--- config.mk ---
export PLATFORM = ihp-sg13g2
export DESIGN_NAME = muldiv_iter_unit
export DESIGN_NICKNAME = d
export VERILOG_FILES = /design/src/rtl/muldiv_pkg.sv /design/src/rtl/muldiv_step.sv /design/src/rtl/muldiv_iter_unit.sv
export SDC_FILE = /design/constraint.sdc
export NUM_CORES = 1
export LEC_CHECK = 0
export BUFFER_PORTS_ARGS = -buffer_cell sg13g2_buf_2
export CORE_ASPECT_RATIO = 2
export CORE_MARGIN = 30
export CORE_UTILIZATION = 60
export CTS_CLUSTER_DIAMETER = 200
export DETAILED_ROUTE_END_ITERATION = 6
export GPL_TIMING_DRIVEN = 0
export PLACE_DENSITY_LB_ADDON = 0.3
export SLEW_MARGIN = 20
export SYNTH_ARGS = -nofsm -noshare
export SYNTH_HDL_FRONTEND = slang
export SYNTH_SLANG_ARGS = --single-unit
--- constraint.sdc ---
create_clock -name clk -period 7.42 [get_ports clk]
set_input_delay 0.742 -clock clk [delete_from_list [all_inputs] [get_ports clk]]
set_output_delay 0.742 -clock clk [all_outputs]
set_load 0.02 [all_outputs]
--- src/rtl/muldiv_pkg.sv ---
// Shared constants and types for the iterative multiply/divide unit.
package muldiv_pkg;

  localparam int DEFAULT_WIDTH = 32;
  localparam int DEFAULT_CNT_W = 6;

  localparam logic [1:0] ST_IDLE = 2'd0;
  localparam logic [1:0] ST_CALC = 2'd1;
  localparam logic [1:0] ST_FIX  = 2'd2;

  // LO after a divide by zero is every bit set to this value, whatever WIDTH is.
  localparam logic DIV0_LO_BIT = 1'b1;

  typedef enum logic {
    MODE_MUL = 1'b0,
    MODE_DIV = 1'b1
  } mode_e;

endpackage

--- src/rtl/muldiv_step.sv ---
// One radix-2 iteration: shift-add for multiply, restoring subtract-shift for divide.
module muldiv_step
  import muldiv_pkg::*;
#(
  parameter int WIDTH = DEFAULT_WIDTH
) (
  input  mode_e                mode,
  input  logic [2*WIDTH-1:0]   acc,
  input  logic [WIDTH-1:0]     operand,
  output logic [2*WIDTH-1:0]   acc_next
);

  logic [WIDTH:0] add_sum;
  logic [WIDTH:0] rem_shift;
  logic [WIDTH:0] diff;

  // NOTE: every output of a combinational block is assigned on every path, so no latch is inferred.
  always_comb begin
    add_sum   = {1'b0, acc[2*WIDTH-1:WIDTH]} + (acc[0] ? {1'b0, operand} : '0);
    rem_shift = acc[2*WIDTH-1:WIDTH-1];
    diff      = rem_shift - {1'b0, operand};
    acc_next  = {add_sum, acc[WIDTH-1:1]};
    if (mode == MODE_DIV) begin
      // Top bit of diff set means the trial subtraction borrowed: restore.
      if (diff[WIDTH]) acc_next = {rem_shift[WIDTH-1:0], acc[WIDTH-2:0], 1'b0};
      else             acc_next = {diff[WIDTH-1:0],      acc[WIDTH-2:0], 1'b1};
    end
  end

endmodule

--- src/rtl/muldiv_iter_unit.sv ---
// Iterative multiply/divide unit owning HI/LO: 33 busy cycles per operation.
module muldiv_iter_unit
  import muldiv_pkg::*;
#(
  parameter int WIDTH = DEFAULT_WIDTH,
  parameter int CNT_W = DEFAULT_CNT_W
) (
  input  logic             clk,
  input  logic             rst,
  input  logic             start,
  input  logic             mul0_div1,
  input  logic             signed_op,
  input  logic [WIDTH-1:0] a,
  input  logic [WIDTH-1:0] b,
  input  logic             abort,
  input  logic             we_hi,
  input  logic             we_lo,
  input  logic [WIDTH-1:0] wd,
  output logic             busy,
  output logic             done,
  output logic             div_by_zero,
  output logic [WIDTH-1:0] hi,
  output logic [WIDTH-1:0] lo
);

  logic [1:0]         state;
  logic [CNT_W-1:0]   cnt;
  logic [2*WIDTH-1:0] acc;
  logic [2*WIDTH-1:0] acc_next;
  logic [WIDTH-1:0]   opnd;
  logic [WIDTH-1:0]   a_raw;
  mode_e              mode;
  logic               neg_q;
  logic               neg_r;
  logic               dbz;

  logic [WIDTH-1:0]   mag_a;
  logic [WIDTH-1:0]   mag_b;
  logic [2*WIDTH-1:0] prod_fix;
  logic [WIDTH-1:0]   quo_fix;
  logic [WIDTH-1:0]   rem_fix;

  // The most negative value maps onto itself, read as an unsigned magnitude.
  assign mag_a = (signed_op && a[WIDTH-1]) ? -a : a;
  assign mag_b = (signed_op && b[WIDTH-1]) ? -b : b;

  assign prod_fix = neg_q ? -acc : acc;
  assign quo_fix  = neg_q ? -acc[WIDTH-1:0] : acc[WIDTH-1:0];
  assign rem_fix  = neg_r ? -acc[2*WIDTH-1:WIDTH] : acc[2*WIDTH-1:WIDTH];

  assign busy = (state != ST_IDLE);

  muldiv_step #(.WIDTH(WIDTH)) u_step (
    .mode     (mode),
    .acc      (acc),
    .operand  (opnd),
    .acc_next (acc_next)
  );

  // NOTE: state is updated with non-blocking assignments so every register samples pre-edge values.
  always_ff @(posedge clk or posedge rst) begin
    // NOTE: all state including HI/LO and operand copies is cleared; there are no arrays here to leave unreset.
    if (rst) begin
      state       <= ST_IDLE;
      cnt         <= '0;
      acc         <= '0;
      opnd        <= '0;
      a_raw       <= '0;
      mode        <= MODE_MUL;
      neg_q       <= 1'b0;
      neg_r       <= 1'b0;
      dbz         <= 1'b0;
      hi          <= '0;
      lo          <= '0;
      done        <= 1'b0;
      div_by_zero <= 1'b0;
    end else begin
      done        <= 1'b0;
      div_by_zero <= 1'b0;
      case (state)
        ST_IDLE: begin
          if (we_hi) hi <= wd;
          if (we_lo) lo <= wd;
          if (start && !abort) begin
            state <= ST_CALC;
            cnt   <= '0;
            acc   <= {{WIDTH{1'b0}}, mag_a};
            opnd  <= mag_b;
            a_raw <= a;
            mode  <= mode_e'(mul0_div1);
            neg_q <= signed_op & (a[WIDTH-1] ^ b[WIDTH-1]);
            neg_r <= signed_op & a[WIDTH-1];
            dbz   <= mul0_div1 && (b == '0);
          end
        end
        ST_CALC: begin
          if (abort) begin
            state <= ST_IDLE;
          end else begin
            acc <= acc_next;
            cnt <= cnt + 1'b1;
            if (cnt == CNT_W'(WIDTH - 1)) state <= ST_FIX;
          end
        end
        ST_FIX: begin
          state <= ST_IDLE;
          if (!abort) begin
            done <= 1'b1;
            if (mode == MODE_MUL) begin
              hi <= prod_fix[2*WIDTH-1:WIDTH];
              lo <= prod_fix[WIDTH-1:0];
            end else if (dbz) begin
              hi          <= a_raw;
              lo          <= {WIDTH{DIV0_LO_BIT}};
              div_by_zero <= 1'b1;
            end else begin
              hi <= rem_fix;
              lo <= quo_fix;
            end
          end
        end
        default: state <= ST_IDLE;
      endcase
    end
  end

endmodule

## After elaboration in Yosys (flattened, before gate mapping)

Index checks and enable logic that the tools add are counted.

| storage, ports and cells | value |
|---|---|
| register bits | 206 |
| bits in latches | 0 |
| bits in writable memories | 0 |
| ROM bits | 0 |
| output and inout bits | 67 |
| memories | 0 |

| operators by class | value |
|---|---|
| add/subtract/negate cells | 8 |
| multiply operators | 0 |
| divide/modulo/power cells | 0 |
| magnitude comparators | 0 |
| eq/ne operators | 9 |
| shift operators | 0 |
| mux-type cells | 34 |
| bitwise logic cells | 3 |
| reduce and logical (&&, ||, !) cells | 15 |

Operators with widths:

| kind | count |
|---|---|
| two-way mux 32 bit | 13 |
| two-way mux 64 bit | 5 |
| negator 32 bit | 4 |
| case mux 32 bit (2 select lines) | 2 |
| case mux 64 bit (2 select lines) | 1 |
| negator 64 bit | 1 |
| adder 32 x 33 -> 33 bit | 1 |
| subtractor 33 x 32 -> 33 bit | 1 |
| logical NOT 32 bit | 1 |
| two-way mux 6 bit | 2 |
| case mux 6 bit (2 select lines) | 1 |
| inequality test 2 bit (second input constant) | 5 |
| AND reduction 3 bit | 3 |
| adder 6 x 1 -> 6 bit (second input constant) | 1 |
| == test 6 x 5 -> 1 bit (second input constant) | 1 |
| two-way mux 1 bit | 6 |
| two-way mux 2 bit | 3 |
| nonzero test 2 bit | 3 |
| logical AND 1 bit | 4 |
| case mux 2 bit (2 select lines) | 1 |
| AND reduction 2 bit | 2 |
| inequality test 3 bit (second input constant) | 1 |
| AND 1 bit | 2 |
| == test 2 x 1 -> 1 bit (second input constant) | 1 |
| 4 further kinds | 4 |

## Logic depth before layout (Yosys ltp)

Gate-level depths: netlist of the first run.

| depth | value |
|---|---|
| word-level depth | 6 |
| gate-level depth with buffers | 23 |
| depth with buffers taken out | 16 |

## Hierarchy

From an unflattened synthesis of the first run, not the netlist that was laid out.

| second synthesis, totals | value |
|---|---|
| cells, all modules | 2519 |
| area, all modules | 33106.7 µm² |

By module, submodules not included:

| module | times used | cells each | area an instance (µm²) |
|---|---|---|---|
| muldiv_iter_unit | 1 | 1553 | 23159.0 |
| muldiv_step | 1 | 966 | 9947.7 |

## Least setup slack after synthesis of the first run

OpenSTA, ideal clock, no wires.

| path | value |
|---|---|
| path kind | input-to-reg |
| start point | input port a[0] |
| end point | register acc[31] |
| setup time | 0.128 ns |
| data arrival time | 2.976 ns |
| required time | 7.292 ns |
| path slack | 4.316 ns |
| cell stages on the path | 20 |
| buffers on the path | 4 |
| path through | buf_4 > nor4_2 > nand4_1 > buf_2 > or4_1 > buf_1 > or4_1 > buf_2 > nor4_2 > nand4_1 > nor3_1 > nand2b_1 > nor3_2 > nand2b_1 > nor3_1 > nand2b_1 > or2_1 > o21ai_1 > nand3_1 > a22oi_1 |

| between the ends | value |
|---|---|
| word-level cells in the longest chain between the ends | 4 |

RTL lines:

| element | RTL line | source |
|---|---|---|
| start: declaration | muldiv_iter_unit.sv:13 | `input logic [WIDTH-1:0] a,` |
| negator 32 bit | muldiv_iter_unit.sv:44 | `assign mag_a = (signed_op && a[WIDTH-1]) ? -a : a;` |
| two-way mux 32 bit | muldiv_iter_unit.sv:44 |  |
| two-way mux 64 bit | muldiv_iter_unit.sv:84 | `if (start && !abort) begin` |
| case mux 64 bit (2 select lines) | muldiv_iter_unit.sv:80 | `case (state)` |
| end signal: assignment | muldiv_iter_unit.sv:87 | `acc <= {{WIDTH{1'b0}}, mag_a};` |
| end signal: assignment | muldiv_iter_unit.sv:100 | `acc <= acc_next;` |
| end: declaration | muldiv_iter_unit.sv:28 | `logic [2*WIDTH-1:0] acc;` |

No other way between the ends. The select of a mux whose other input is x is not followed.
A chain may end at the register's enable or synchronous reset.

## Worst setup path after layout of the first run

| path | value |
|---|---|
| start point | register acc[32] |
| end point | register acc[59] |

| between the ends | value |
|---|---|
| word-level cells in the longest chain between the ends | 5 |

RTL lines:

| element | RTL line | source |
|---|---|---|
| subtractor 33 x 32 -> 33 bit | muldiv_step.sv:21 | `diff = rem_shift - {1'b0, operand};` |
| two-way mux 64 bit | muldiv_step.sv:25 | `if (diff[WIDTH]) acc_next = {rem_shift[WIDTH-1:0], acc[WIDTH-2:0], 1'b0};` |
| two-way mux 64 bit * | muldiv_step.sv:23 | `if (mode == MODE_DIV) begin` |
| two-way mux 64 bit * | muldiv_iter_unit.sv:97 | `if (abort) begin` |
| case mux 64 bit (2 select lines) * | muldiv_iter_unit.sv:80 |  |

Every way passes the cells marked *; elsewhere a longest branch is shown, timed or not. The select of a mux whose other input is x is not followed.

==> impl_metrics.sql, run 1 <==
INSERT INTO impl_metrics (metric_group, metric, value, unit) VALUES
('critical_path', 'cp_common_cell', 'sg13g2_a221oi_1', ''),
('clock_tree', 'cts_num_sinks', '206', ''),
('global_route', 'grt_antenna_before_repair', '0', ''),
('drt', 'wl_per_cell', '38.75', 'um'),
('worst_hold_path', 'hold_crit_start', 'acc[8]$_DFFE_PP0P_', ''),
('clock_tree', 'worst_path_clk_slew', '30', 'ps'),
('synth', 'synthSimpleGateAreaFrac', '25.61', '%'),
('drt', 'via_per_inst', '7.598', ''),
('placed_design', 'dp_hpwl', '94780', 'um'),
('sta', 'fin_tns_setup', '0', 'ps'),
('sta', 'slew_violations', '0', ''),
('placed_design', 'numPortBuffers', '155', ''),
('placed_design', 'placed_area', '35060', 'sq um'),
('placed_design', 'place_worst_setup_slack', '3266', 'ps'),
('clock_tree', 'cts.repair.resized', '0', ''),
('layout', 'design.final.nets', '3006', ''),
('layout', 'drive_above_1_share', '9.576', '%'),
('global_route', 'grt_overflow_total', '0', ''),
('critical_path', 'critical_path.reg2reg.startpoint', 'acc[32]$_DFFE_PP0P_', ''),
('floorplan', 'placement_rows', '86', ''),
('critical_path', 'crit_type', 'reg -> reg', ''),
('clock_tree', 'cts_tree', 'built', ''),
('sta', 'setup_violating_endpoint_count_in_the_final_report', '0', ''),
('critical_path', 'crit_path_max_incr_delay', '300', 'ps'),
('floorplan', 'initial_core_util', '60.55', '%'),
('drt', 'via_count', '22060', ''),
('global_route', 'grt_max_degree', '9', ''),
('synth', 'synth_area_per_cell', '12.86', 'sq um'),
('power_and_ir_drop', 'peakVddDrop', '5000', 'uV'),
('sta', 'postLayoutSetupSlackWorst', '3082', 'ps'),
('global_route', 'grt_util_all_layers', '16.48', '%'),
('synth', 'postSynthRegisterBits', '206', ''),
('sta', 'grt_setup_unrepaired', 'no', ''),
('floorplan', 'die_h', '386.7', 'um'),
('critical_path', 'first_element_of_the_critical_path', 'acc[32]$_DFFE_PP0P_', ''),
('global_route', 'vias_in_the_first_global_route', '19440', ''),
('synth', 'dominantRegCellSynth', 'sg13g2_dfrbpq_1', ''),
('synth', 'main_combinational_cell_family_by_area_after_synthesis', 'simple AND/OR/NAND/NOR gates', ''),
('layout', 'stdcell_area', '36560', 'sq um'),
('layout', 'final_cell_mix', 'sg13g2_buf_1, sg13g2_o21ai_1, sg13g2_nand2_1, sg13g2_dfrbpq_1, sg13g2_buf_2', ''),
('power_and_ir_drop', 'p_leak', '1.233', 'uW'),
('sta', 'drv_fanout', '0', ''),
('drt', 'drt-initial-drc-count', '2617', ''),
('outcome', 'outcome', 'completed', ''),
('critical_path', 'cp.arrival', '4420', 'ps'),
('synth', 'ys.warnings.count', '1', ''),
('layout', 'layout.cells.most_common', 'sg13g2_buf_1', ''),
('placed_design', 'place_congestion', '0.6287', ''),
('synth', 'synth_seq_area_share', '31.51', '%'),
('sta', 'fin_worst_skew', '15.66', 'ps'),
('sta', 'max_slew_margin', '75.13', '%'),
('power_and_ir_drop', 'post-layout-total-power', '5262', 'uW'),
('synth', 'cell_area_after_technology_mapping', '32030', 'sq um'),
('clock_tree', 'cts_max_level', '2', ''),
('clock_tree', 'post-cts-setup-buffers', '0', ''),
('clock_tree', 'hold_buffers', '0', ''),
('synth', 'yosys.area_share.xor_xnor', '8.430', '%'),
('layout', 'n_antenna_cell', '0', ''),
('critical_path', 'worstSetupEndpointType', 'flop', ''),
('layout', 'area_delta_synth_final', '14.16', '%'),
('critical_path', 'slowest_stage', 'sg13g2_a221oi_1', ''),
('critical_path', 'worstPathRequired', '7510', 'ps'),
('floorplan', 'tap-cell-count', '0', ''),
('sta', 'timing.final.hold_violations', '0', ''),
('worst_hold_path', 'hold_path.class', 'reg -> reg', ''),
('synth', 'syn-instance-count', '2490', ''),
('floorplan', 'placeableCoreArea', '52900', 'sq um'),
('drt', 'remaining_drc_errors', '0', ''),
('critical_path', 'crit_fanout', '8', ''),
('placed_design', 'number_of_placed_cells_counting_well_taps', '2869', ''),
('clock_tree', 'clock_path_buffers', '3', '');
flip-flops by register name, indices dropped and copies added, names as in the netlist:
signal	flops
hi	32
state	2
opnd	32
neg_q	1
lo	32
div_by_zero	1
dbz	1
acc	64
cnt	6
mode	1
done	1
neg_r	1
a_raw	32
area by class of cell:
class / instances / area, sq um
Inverter: 101 / 551.6
Clock inverter: 1 / 7.258
Multi-Input combinational cell: 1859 / 18640
Timing Repair Buffer: 379 / 3032
Clock buffer: 33 / 1497
Fill cell: 2662 / 16330
Buffer: 324 / 2749
Sequential cell: 206 / 10090
report_power, final:
group	switching [uW]	internal [uW]
combinational	1540	823
clock	362	648
sequential	69.3	1820
total	1970	3290
final timing paths:
check / cells after the start / to
worst max-delay path: 25 / acc[59]$_DFFE_PP0P_
worst min-delay path: 2 / acc[8]$_DFFE_PP0P_
worst max register to register: 25 / acc[59]$_DFFE_PP0P_
worst min register to register: 2 / acc[8]$_DFFE_PP0P_
max in group asynchronous: 5 / opnd[14]$_DFFE_PP0P_
min in group asynchronous: 3 / opnd[31]$_DFFE_PP0P_
layer usage:
| layer | routed length, um | GRT usage (%) | share of wire, % |
|---|---|---|---|
| Metal2 | 45420 | 40.83 | 40 |
| Metal3 | 36680 | 18.42 | 33 |
| Metal4 | 29700 | 10.56 | 26 |
| Metal5 | 691 | 0 | 0.61 |
logic make-up (layout without fill, tap and decap cells):
| group | Yosys count | in the layout |
|---|---|---|
| xor gates and xnor gates | 186 | 186 |
| AOI/OAI and AO/OA | 679 | 679 |
| and+or+nand+nor | 943 | 943 |
| buffers and inverters | 425 | 838 |
| muxes | 51 | 51 |
| DFF | 206 | 206 |
worst max-delay path, delay by kind of cell (launching register included):
kind                   cells  cell delay, ps
AOI/OAI and AO/OA          9            1560
buffers and inverters      9            1280
and+or+nand+nor            7            1140
DFF                        1             170
synthesized netlist by cell type, types with 12 or more instances:
cell / instances / area [sq um]
sg13g2_a21o_1: 54 / 685.8
sg13g2_nand2_1: 310 / 2250
sg13g2_mux2_1: 51 / 925.3
sg13g2_nand3_1: 109 / 988.8
sg13g2_nand2b_1: 54 / 489.9
sg13g2_nor2_1: 170 / 1234
sg13g2_nand4_1: 60 / 653.2
sg13g2_xor2_1: 81 / 1176
sg13g2_dfrbpq_1: 206 / 10090
sg13g2_nor2b_1: 23 / 208.7
sg13g2_o21ai_1: 360 / 3266
sg13g2_nor3_1: 76 / 689.5
sg13g2_a22oi_1: 52 / 564.1
sg13g2_buf_1: 261 / 1894
sg13g2_xnor2_1: 105 / 1524
sg13g2_a21oi_1: 147 / 1334
sg13g2_a221oi_1: 63 / 914.5
sg13g2_nor4_1: 20 / 217.7
sg13g2_and2_1: 25 / 226.8
sg13g2_or2_1: 32 / 290.3
sg13g2_inv_1: 100 / 544.3
sg13g2_or4_1: 12 / 174.2
sg13g2_buf_2: 35 / 317.5
sg13g2_buf_4: 16 / 232.2
per-stage QoR:
stage	util, %	hold slack, ps
after global routing	69.12	307.5
after detailed placement	66.28	283.9
after floorplan	-	262.5
after CTS	69.12	288.9
final	69.12	286.2
after global placement	63.21	278.1
Power figures use the tool's default switching activity.
==> inputs of run 2 (changes only) <==
CORE_UTILIZATION = 56   (was 60)
clock period = 3.5 ns   (was 7.42 ns; I/O delays follow)
==> run 2 against run 1 <==
Clock power grew 110%. Global-route usage shrank 0.32 points. Wire length grew 3.2%. Largest power group unchanged. Worst setup slack lost 3100 ps. Die area grew 5.6%. Worst hold slack lost 6.0 ps. Core utilization shrank 2.3 points. Power grew 120%.
==> impl_metrics.sql, run 2 (same netlist as run 1, synthesis figures left out) <==
INSERT INTO impl_metrics (metric_group, metric, value, unit) VALUES
('power_and_ir_drop', 'power.internal', '7216', 'uW'),
('placed_design', 'placed_area', '35080', 'sq um'),
('global_route', 'vias_in_the_first_global_route', '19520', ''),
('sta', 'max_slew_margin', '77.63', '%'),
('sta', 'final.period_utilization', '99.25', '%'),
('layout', 'largest_register_ff_count', '64', ''),
('critical_path', 'reg2reg_slack', '30', 'ps'),
('sta', 'postLayoutSetupSlackWorst', '26.37', 'ps'),
('clock_tree', 'ctsRootBufferMaster', 'sg13g2_buf_16', ''),
('layout', 'stdcell_area', '37880', 'sq um'),
('sta', 'max_slew.worst_pin.slew', '560.9', 'ps'),
('critical_path', 'critPathCapture', 'acc[55]$_DFFE_PP0P_', ''),
('clock_tree', 'worst_path_clk_slew', '30', 'ps'),
('layout', 'drive_above_1_share', '11.27', '%'),
('drt', 'detailroute.wirelength.metal3', '37850', 'um'),
('power_and_ir_drop', 'power.share.combinational', '46.3', '%'),
('layout', 'n_antenna_cell', '0', ''),
('outcome', 'outcome', 'completed', ''),
('clock_tree', 'cts_max_level', '2', ''),
('drt', 'via_per_inst', '7.517', ''),
('power_and_ir_drop', 'peakVddDrop', '6126', 'uV'),
('drt', 'metal4WireLength', '31040', 'um'),
('power_and_ir_drop', 'post-layout-total-power', '11500', 'uW'),
('layout', 'layout.cells.most_common', 'sg13g2_buf_1', ''),
('clock_tree', 'cts_tree', 'built', ''),
('power_and_ir_drop', 'p_seq_share', '35.0', '%'),
('clock_tree', 'numCtsBuffers', '31', ''),
('drt', 'wl_per_cell', '39.18', 'um'),
('drt', 'drtPass1Iterations', '6', ''),
('layout', 'fillers', '2962', ''),
('worst_hold_path', 'hold_path.class', 'reg -> reg', ''),
('floorplan', 'placement_rows', '89', ''),
('critical_path', 'cp.arrival', '3610', 'ps'),
('global_route', 'grt_util_metal2', '39.78', '%'),
('sta', 'fin_worst_skew', '13.40', 'ps'),
('critical_path', 'worst_r2r_endpoint', 'acc[55]$_DFFE_PP0P_', ''),
('sta', 'finalCriticalPeriod', '3474', 'ps'),
('layout', 'final_cell_mix', 'sg13g2_buf_1, sg13g2_o21ai_1, sg13g2_nand2_1, sg13g2_dfrbpq_1, sg13g2_buf_2', ''),
('floorplan', 'placeableCoreArea', '56680', 'sq um'),
('drt', 'drt-initial-drc-count', '2881', ''),
('drt', 'route.layer.metal2.wl', '46860', 'um'),
('critical_path', 'critical_path.reg2reg.startpoint', 'opnd[11]$_DFFE_PP0P_', ''),
('power_and_ir_drop', 'switching_share', '37.24', '%'),
('clock_tree', 'cts_num_sinks', '206', ''),
('drt', 'final_antenna_net_count', '0', ''),
('layout', 'largest_register', 'acc', ''),
('placed_design', 'numPortBuffers', '155', ''),
('critical_path', 'first_element_of_the_critical_path', 'opnd[11]$_DFFE_PP0P_', ''),
('power_and_ir_drop', 'p_leak', '1.402', 'uW'),
('critical_path', 'crit_path_start_kind', 'flop', ''),
('flow_run', 'max_cap_violation_count', '0', ''),
('global_route', 'grt_max_degree', '9', ''),
('floorplan', 'die_area', '91230', 'sq um'),
('drt', 'routed_wirelength', '116100', 'um'),
('placed_design', 'place_worst_setup_slack', '-651.1', 'ps'),
('floorplan', 'floorplan.io_pins', '171', ''),
('layout', 'area_delta_synth_final', '18.26', '%'),
('layout', 'design.final.nets', '3067', ''),
('critical_path', 'worstSetupEndpointType', 'flop', ''),
('placed_design', 'number_of_placed_cells_counting_well_taps', '2871', ''),
('placed_design', 'place_congestion', '0.5852', ''),
('global_route', 'grt_busiest_layer', 'Metal2', ''),
('global_route', 'first_pass_grt_wire_length', '159800', 'um'),
('floorplan', 'die_h', '398.2', 'um'),
('sta', 'setup_violating_endpoint_count_in_the_final_report', '0', ''),
('global_route', 'grt_antenna_before_repair', '0', ''),
('drt', 'remaining_drc_errors', '0', ''),
('power_and_ir_drop', 'switching_power', '4283', 'uW'),
('critical_path', 'crit_type', 'reg -> reg', ''),
('sta', 'grt_setup_unrepaired', 'yes', ''),
('floorplan', 'initial_core_util', '56.51', '%'),
('power_and_ir_drop', 'p_clk_share', '18.7', '%'),
('critical_path', 'crit_fanout', '8', ''),
('floorplan', 'tap-cell-count', '0', ''),
('drt', 'via_count', '22280', ''),
('clock_tree', 'clock_path_buffers', '3', ''),
('clock_tree', 'hold_buffers', '0', ''),
('sta', 'slew_violations', '0', ''),
('global_route', 'groute.layer.metal4.usage', '10.16', '%'),
('layout', 'layoutNonFillerInstCount', '2964', ''),
('sta', 'drv_fanout', '0', ''),
('floorplan', 'die-width', '229.1', 'um'),
('clock_tree', 'worstSkewPairLatency', '270', 'ps'),
('critical_path', 'worstRegToRegCells', '25', ''),
('global_route', 'groute.layer.metal3.usage', '17.90', '%'),
('global_route', 'grt_overflow_total', '0', ''),
('critical_path', 'worstPathRequired', '3640', 'ps'),
('sta', 'timing.final.hold_violations', '0', ''),
('power_and_ir_drop', 'power.density_cell_area', '303.6', 'nW/um^2'),
('placed_design', 'dp_hpwl', '97190', 'um'),
('sta', 'clock.fmax', '0.2879', 'GHz'),
('global_route', 'grt_util_all_layers', '16.16', '%');
[run 2: cell types whose count changed in the layout (fill, tap and decap cells not counted), moves of 3 or more]
cell	change
sg13g2_buf_16	+15
sg13g2_dfrbpq_2	+6
sg13g2_inv_1	-3
sg13g2_buf_1	+23
sg13g2_buf_8	+12
sg13g2_buf_2	+9
sg13g2_a21oi_1	-3
sg13g2_dfrbpq_1	-6
sg13g2_a21oi_2	+3
[run 2: worst min-delay path by stage]
| stage | start | end | slack [ps] | depth (start not counted) |
|---|---|---|---|---|
| after global routing | a[3] | a_raw[3]$_DFFE_PP0P_ | 260 | 2 |
| after floorplan | acc[8]$_DFFE_PP0P_ | acc[8]$_DFFE_PP0P_ | 260 | 2 |
| after CTS | wd[30] | hi[30]$_DFFE_PP0P_ | 260 | 3 |
| after global placement | acc[8]$_DFFE_PP0P_ | acc[8]$_DFFE_PP0P_ | 280 | 2 |
| after detailed placement | acc[8]$_DFFE_PP0P_ | acc[8]$_DFFE_PP0P_ | 280 | 2 |
| final | acc[8]$_DFFE_PP0P_ | acc[8]$_DFFE_PP0P_ | 280 | 2 |
[run 2: metal layers]
layer	vias up	share of wire [%]
Metal1	9664	-
Metal2	10090	40
Metal3	2393	33
Metal4	130	27
Metal5	-	0.33
[run 2: what timing repair did]
| action | CTS | global route |
|---|---|---|
| setup buffers | 14 | 56 |
| endpoints found under the setup margin | 60 | 48 |
| resized for setup | 54 | 82 |
| pin swaps | 25 | 79 |
| cloned | 0 | 0 |
[run 2: power by group through the flow]
stage | registers, uW | clock network (uW) | logic [uW]
floorplan | 4060 | 0 | 3130
global placement | 4040 | 0 | 4400
detailed placement | 4020 | 0 | 4800
CTS | 4010 | 2120 | 4910
global route | 4050 | 2210 | 5620
finish | 4020 | 2150 | 5330
[run 2: cell type report]
cell class | count | area [sq um] | share of cell area (%)
Clock buffer | 33 | 1497 | 3.952
Sequential cell | 206 | 10100 | 26.67
Clock inverter | 1 | 7.258 | 0.01916
Inverter | 101 | 560.7 | 1.480
Buffer | 314 | 2725 | 7.195
Timing Repair Buffer | 450 | 4297 | 11.34
Multi-Input combinational cell | 1859 | 18690 | 49.34
[run 2: worst max-delay path, cell delays in order (launching register included)]
cell and delay (ps):
sg13g2_dfrbpq_1 170, sg13g2_buf_2 90, sg13g2_buf_2 120, sg13g2_nand2b_1 70, sg13g2_o21ai_1 90, sg13g2_nor2b_1 130, sg13g2_o21ai_1 100, sg13g2_buf_2 110
sg13g2_o21ai_1 120, sg13g2_a22oi_1 110, sg13g2_buf_2 100, sg13g2_nand4_1 70, sg13g2_a221oi_1 110, sg13g2_or4_1 300, sg13g2_a221oi_1 210, sg13g2_or4_1 160
sg13g2_a221oi_1 110, sg13g2_o21ai_1 180, sg13g2_buf_4 160, sg13g2_buf_1 90, sg13g2_nand3_1 140, sg13g2_buf_8 140, sg13g2_buf_8 80, sg13g2_buf_16 80
sg13g2_a221oi_1 230, sg13g2_nor4_2 80
[run 2: through the flow]
stage          util, %  setup TNS [ps]  hold slack (ps)
6_report         66.83               0            280.2
5_1_grt          66.83           -2500            256.6
4_1_cts          65.11          -11.83            257.8
3_5_place_dp     61.88          -18830            277.5
3_3_place_gp     58.99               0            277.1
2_1_floorplan        -               0            262.5
==> inputs of run 3 (changes only) <==
SYNTH_HIERARCHICAL = 1   (was default)
==> run 3 against run 2 <==
Sequential share of layout area decreased by 0.12 points. Via count is 1.3% higher. Largest cell class unchanged. Register-to-register slack better by 100 ps.
==> impl_metrics.sql, run 3 <==
INSERT INTO impl_metrics (metric_group, metric, value, unit) VALUES
('outcome', 'outcome', 'completed', ''),
('sta', 'clock.fmax', '0.2966', 'GHz'),
('drt', 'final_antenna_net_count', '0', ''),
('layout', 'design.final.nets', '3046', ''),
('layout', 'largest_register', 'acc', ''),
('placed_design', 'numPortBuffers', '163', ''),
('drt', 'wl_per_cell', '38.59', 'um'),
('sta', 'drv_fanout', '0', ''),
('floorplan', 'die-width', '231.9', 'um'),
('global_route', 'groute.layer.metal3.usage', '17.01', '%'),
('critical_path', 'worst_r2r_endpoint', 'acc[58]$_DFFE_PP0P_', ''),
('critical_path', 'reg2reg_slack', '130', 'ps'),
('clock_tree', 'cts_num_sinks', '206', ''),
('drt', 'routed_wirelength', '113600', 'um'),
('clock_tree', 'hold_buffers', '0', ''),
('global_route', 'grt_antenna_before_repair', '1', ''),
('synth', 'postSynthRegisterBits', '206', ''),
('layout', 'fillers', '3147', ''),
('worst_hold_path', 'hold_crit_start', 'opnd[13]$_DFFE_PP0P_', ''),
('sta', 'fin_worst_skew', '10.37', 'ps'),
('layout', 'area_delta_synth_final', '14.86', '%'),
('critical_path', 'critical_path.reg2reg.startpoint', 'opnd[17]$_DFFE_PP0P_', ''),
('layout', 'register_area', '10100', 'sq um'),
('clock_tree', 'ctsRootBufferMaster', 'sg13g2_buf_16', ''),
('layout', 'n_antenna_cell', '0', ''),
('drt', 'via_per_inst', '7.666', ''),
('synth', 'yosys-top-cells-area', 'sg13g2_dfrbpq_1, sg13g2_o21ai_1, sg13g2_xnor2_1', ''),
('floorplan', 'placement_rows', '90', ''),
('synth', 'dominantRegCellSynth', 'sg13g2_dfrbpq_1', ''),
('layout', 'layout.cells.most_common', 'sg13g2_buf_1', ''),
('synth', 'syn-instance-count', '2519', ''),
('floorplan', 'tap-cell-count', '0', ''),
('placed_design', 'placed_area', '36070', 'sq um'),
('critical_path', 'slowest_stage', 'sg13g2_o21ai_1', ''),
('critical_path', 'crit_fanout', '8', ''),
('floorplan', 'floorplan.io_pins', '171', ''),
('drt', 'drtPass1Iterations', '6', ''),
('critical_path', 'crit_path_max_incr_delay', '210', 'ps'),
('synth', 'synthMostInstantiatedCell', 'sg13g2_o21ai_1', ''),
('power_and_ir_drop', 'p_leak', '1.464', 'uW'),
('floorplan', 'placeableCoreArea', '58300', 'sq um'),
('layout', 'final_cell_mix', 'sg13g2_buf_1, sg13g2_o21ai_1, sg13g2_nand2_1, sg13g2_nor2_1, sg13g2_dfrbpq_1', ''),
('global_route', 'grt_util_all_layers', '15.35', '%'),
('placed_design', 'place_worst_setup_slack', '-556.0', 'ps'),
('sta', 'max_slew.worst_pin.slew', '438.8', 'ps'),
('drt', 'via_count', '22560', ''),
('sta', 'max_slew_margin', '82.50', '%'),
('synth', 'synthTopCellsByCount', 'sg13g2_o21ai_1, sg13g2_nand2_1, sg13g2_nor2_1', ''),
('power_and_ir_drop', 'post-layout-total-power', '12620', 'uW'),
('critical_path', 'critical_path.n_buffers_inverters', '9', ''),
('critical_path', 'worstSetupEndpointType', 'flop', ''),
('synth', 'netlist.top_cell.by_area', 'sg13g2_dfrbpq_1', ''),
('critical_path', 'crit_type', 'reg -> reg', ''),
('synth', 'yosysUniqueCellTypes', '42', ''),
('sta', 'postLayoutSetupSlackWorst', '128.2', 'ps'),
('placed_design', 'dp_hpwl', '95360', 'um'),
('synth', 'synth.top_cell.area_share', '30.48', '%'),
('sta', 'final.period_utilization', '96.34', '%'),
('critical_path', 'worstRegToRegCells', '25', ''),
('layout', 'drive_above_1_share', '11.18', '%'),
('clock_tree', 'cts_max_level', '2', ''),
('critical_path', 'critPathCapture', 'acc[58]$_DFFE_PP0P_', ''),
('sta', 'timing.final.hold_violations', '0', ''),
('floorplan', 'initial_core_util', '56.79', '%'),
('global_route', 'first_pass_grt_wire_length', '160100', 'um'),
('sta', 'finalCriticalPeriod', '3372', 'ps'),
('synth', 'nets_in_the_synthesized_netlist', '2623', ''),
('synth', 'cell_area_after_technology_mapping', '33110', 'sq um'),
('clock_tree', 'clock_path_buffers', '3', ''),
('critical_path', 'worstPathRequired', '3640', 'ps'),
('sta', 'setup_violating_endpoint_count_in_the_final_report', '0', ''),
('synth', 'synth_area_per_cell', '13.14', 'sq um'),
('global_route', 'grt_max_degree', '9', ''),
('clock_tree', 'worstSkewPairLatency', '260', 'ps'),
('critical_path', 'crit_path_start_kind', 'flop', ''),
('power_and_ir_drop', 'power.density_cell_area', '331.8', 'nW/um^2'),
('placed_design', 'place_congestion', '0.6058', ''),
('drt', 'remaining_drc_errors', '0', ''),
('power_and_ir_drop', 'peakVddDrop', '11380', 'uV'),
('clock_tree', 'numCtsBuffers', '31', ''),
('layout', 'multi_input_area', '20010', 'sq um'),
('layout', 'largest_register_ff_count', '64', ''),
('sta', 'grt_setup_unrepaired', 'yes', ''),
('global_route', 'grt_util_metal2', '39.58', '%'),
('worst_hold_path', 'hold_path.class', 'reg -> reg', ''),
('critical_path', 'first_element_of_the_critical_path', 'opnd[17]$_DFFE_PP0P_', ''),
('drt', 'drt-initial-drc-count', '2614', ''),
('global_route', 'grt_busiest_layer', 'Metal2', ''),
('floorplan', 'die_h', '403.9', 'um'),
('critical_path', 'crit_family', 'compound AO/OA/AOI/OAI gates', ''),
('flow_run', 'max_cap_violation_count', '0', ''),
('floorplan', 'die_area', '93670', 'sq um'),
('layout', 'stdcell_area', '38030', 'sq um'),
('global_route', 'vias_in_the_first_global_route', '20100', ''),
('clock_tree', 'cts_tree', 'built', ''),
('critical_path', 'cp.arrival', '3510', 'ps'),
('global_route', 'grt_overflow_total', '0', ''),
('critical_path', 'critical_path_depth', '25', ''),
('sta', 'hold_slack', '277.8', 'ps'),
('clock_tree', 'worst_path_clk_slew', '30', 'ps'),
('synth', 'synth_seq_area_share', '30.48', '%'),
('global_route', 'groute.layer.metal4.usage', '8.241', '%'),
('synth', 'ys.warnings.count', '4', ''),
('sta', 'slew_violations', '0', '');
-- run 3: cell types whose count changed in the layout (fill, tap and decap cells not counted), sizes merged, moves of 19 or more --
cell,change
a21oi,+34
a221oi,+19
buf,-119
inv,+32
mux2,+31
nand2,-86
nand3,-40
nor2,+48
nor3,+23
nor4,+29
o21ai,-80
xnor2,+24
xor2,-29
-- run 3: worst min path at each step --
stage / to / depth (start not counted) / slack (ps)
3_5_place_dp: opnd[13]$_DFFE_PP0P_ / 2 / 270
5_1_grt: a_raw[14]$_DFFE_PP0P_ / 3 / 260
3_3_place_gp: opnd[18]$_DFFE_PP0P_ / 2 / 270
4_1_cts: a_raw[7]$_DFFE_PP0P_ / 3 / 250
6_report: opnd[13]$_DFFE_PP0P_ / 2 / 280
2_1_floorplan: opnd[31]$_DFFE_PP0P_ / 2 / 260
-- run 3: routing by layer --
metal,vias up,wire length [um]
Metal4,114,26370
Metal3,2103,37050
Metal1,9827,-
Metal2,10520,49740
Metal5,-,402
-- run 3: cells by family (layout without fill, tap and decap cells) --
logic type	Yosys count	count (layout)	synth area share, %
DFF	206	206	30.48
muxes	82	82	4.516
and+or+nand+nor	991	991	27.00
AOI/OAI and AO/OA	671	671	20.74
buffers and inverters	388	812	9.322
xor gates and xnor gates	181	181	7.936
-- run 3: timing repair --
item                       in CTS  in global routing
pin swaps                       7                 21
gates cloned                    0                  0
setup buffers                   9                 14
setup endpoints to repair      32                 34
resized for setup              11                 36
-- run 3: worst reg2reg max path: cells and delay by family (launching register included) --
family          cells  stage delay, ps
buf+inv             9             890
simple gates        5             650
mux                 1             170
flops               1             180
compound gates     10            1340
-- run 3: power by group --
part,switching (uW),internal [uW]
Clock,756,1370
Combinational,3800,2430
Sequential,385,3880
-- run 3: metrics by stage --
step	util, %	std cells	setup TNS [ps]
CTS	64.67	2929	-15.31
global route	65.24	2943	-152.4
floorplan	-	2519	0
detailed placement	61.87	2886	-11270
finish	65.24	2943	0
global placement	59.33	2682	-883.9
-- run 3: final cells by class --
class | instances | area share (%)
clock buffer | 33 | 3.936
sequential | 206 | 26.56
multi-input combinational | 1925 | 52.62
buffer | 255 | 6.188
inverter | 133 | 1.942
clock inverter | 1 | 0.01908
timing repair buffer | 390 | 8.740
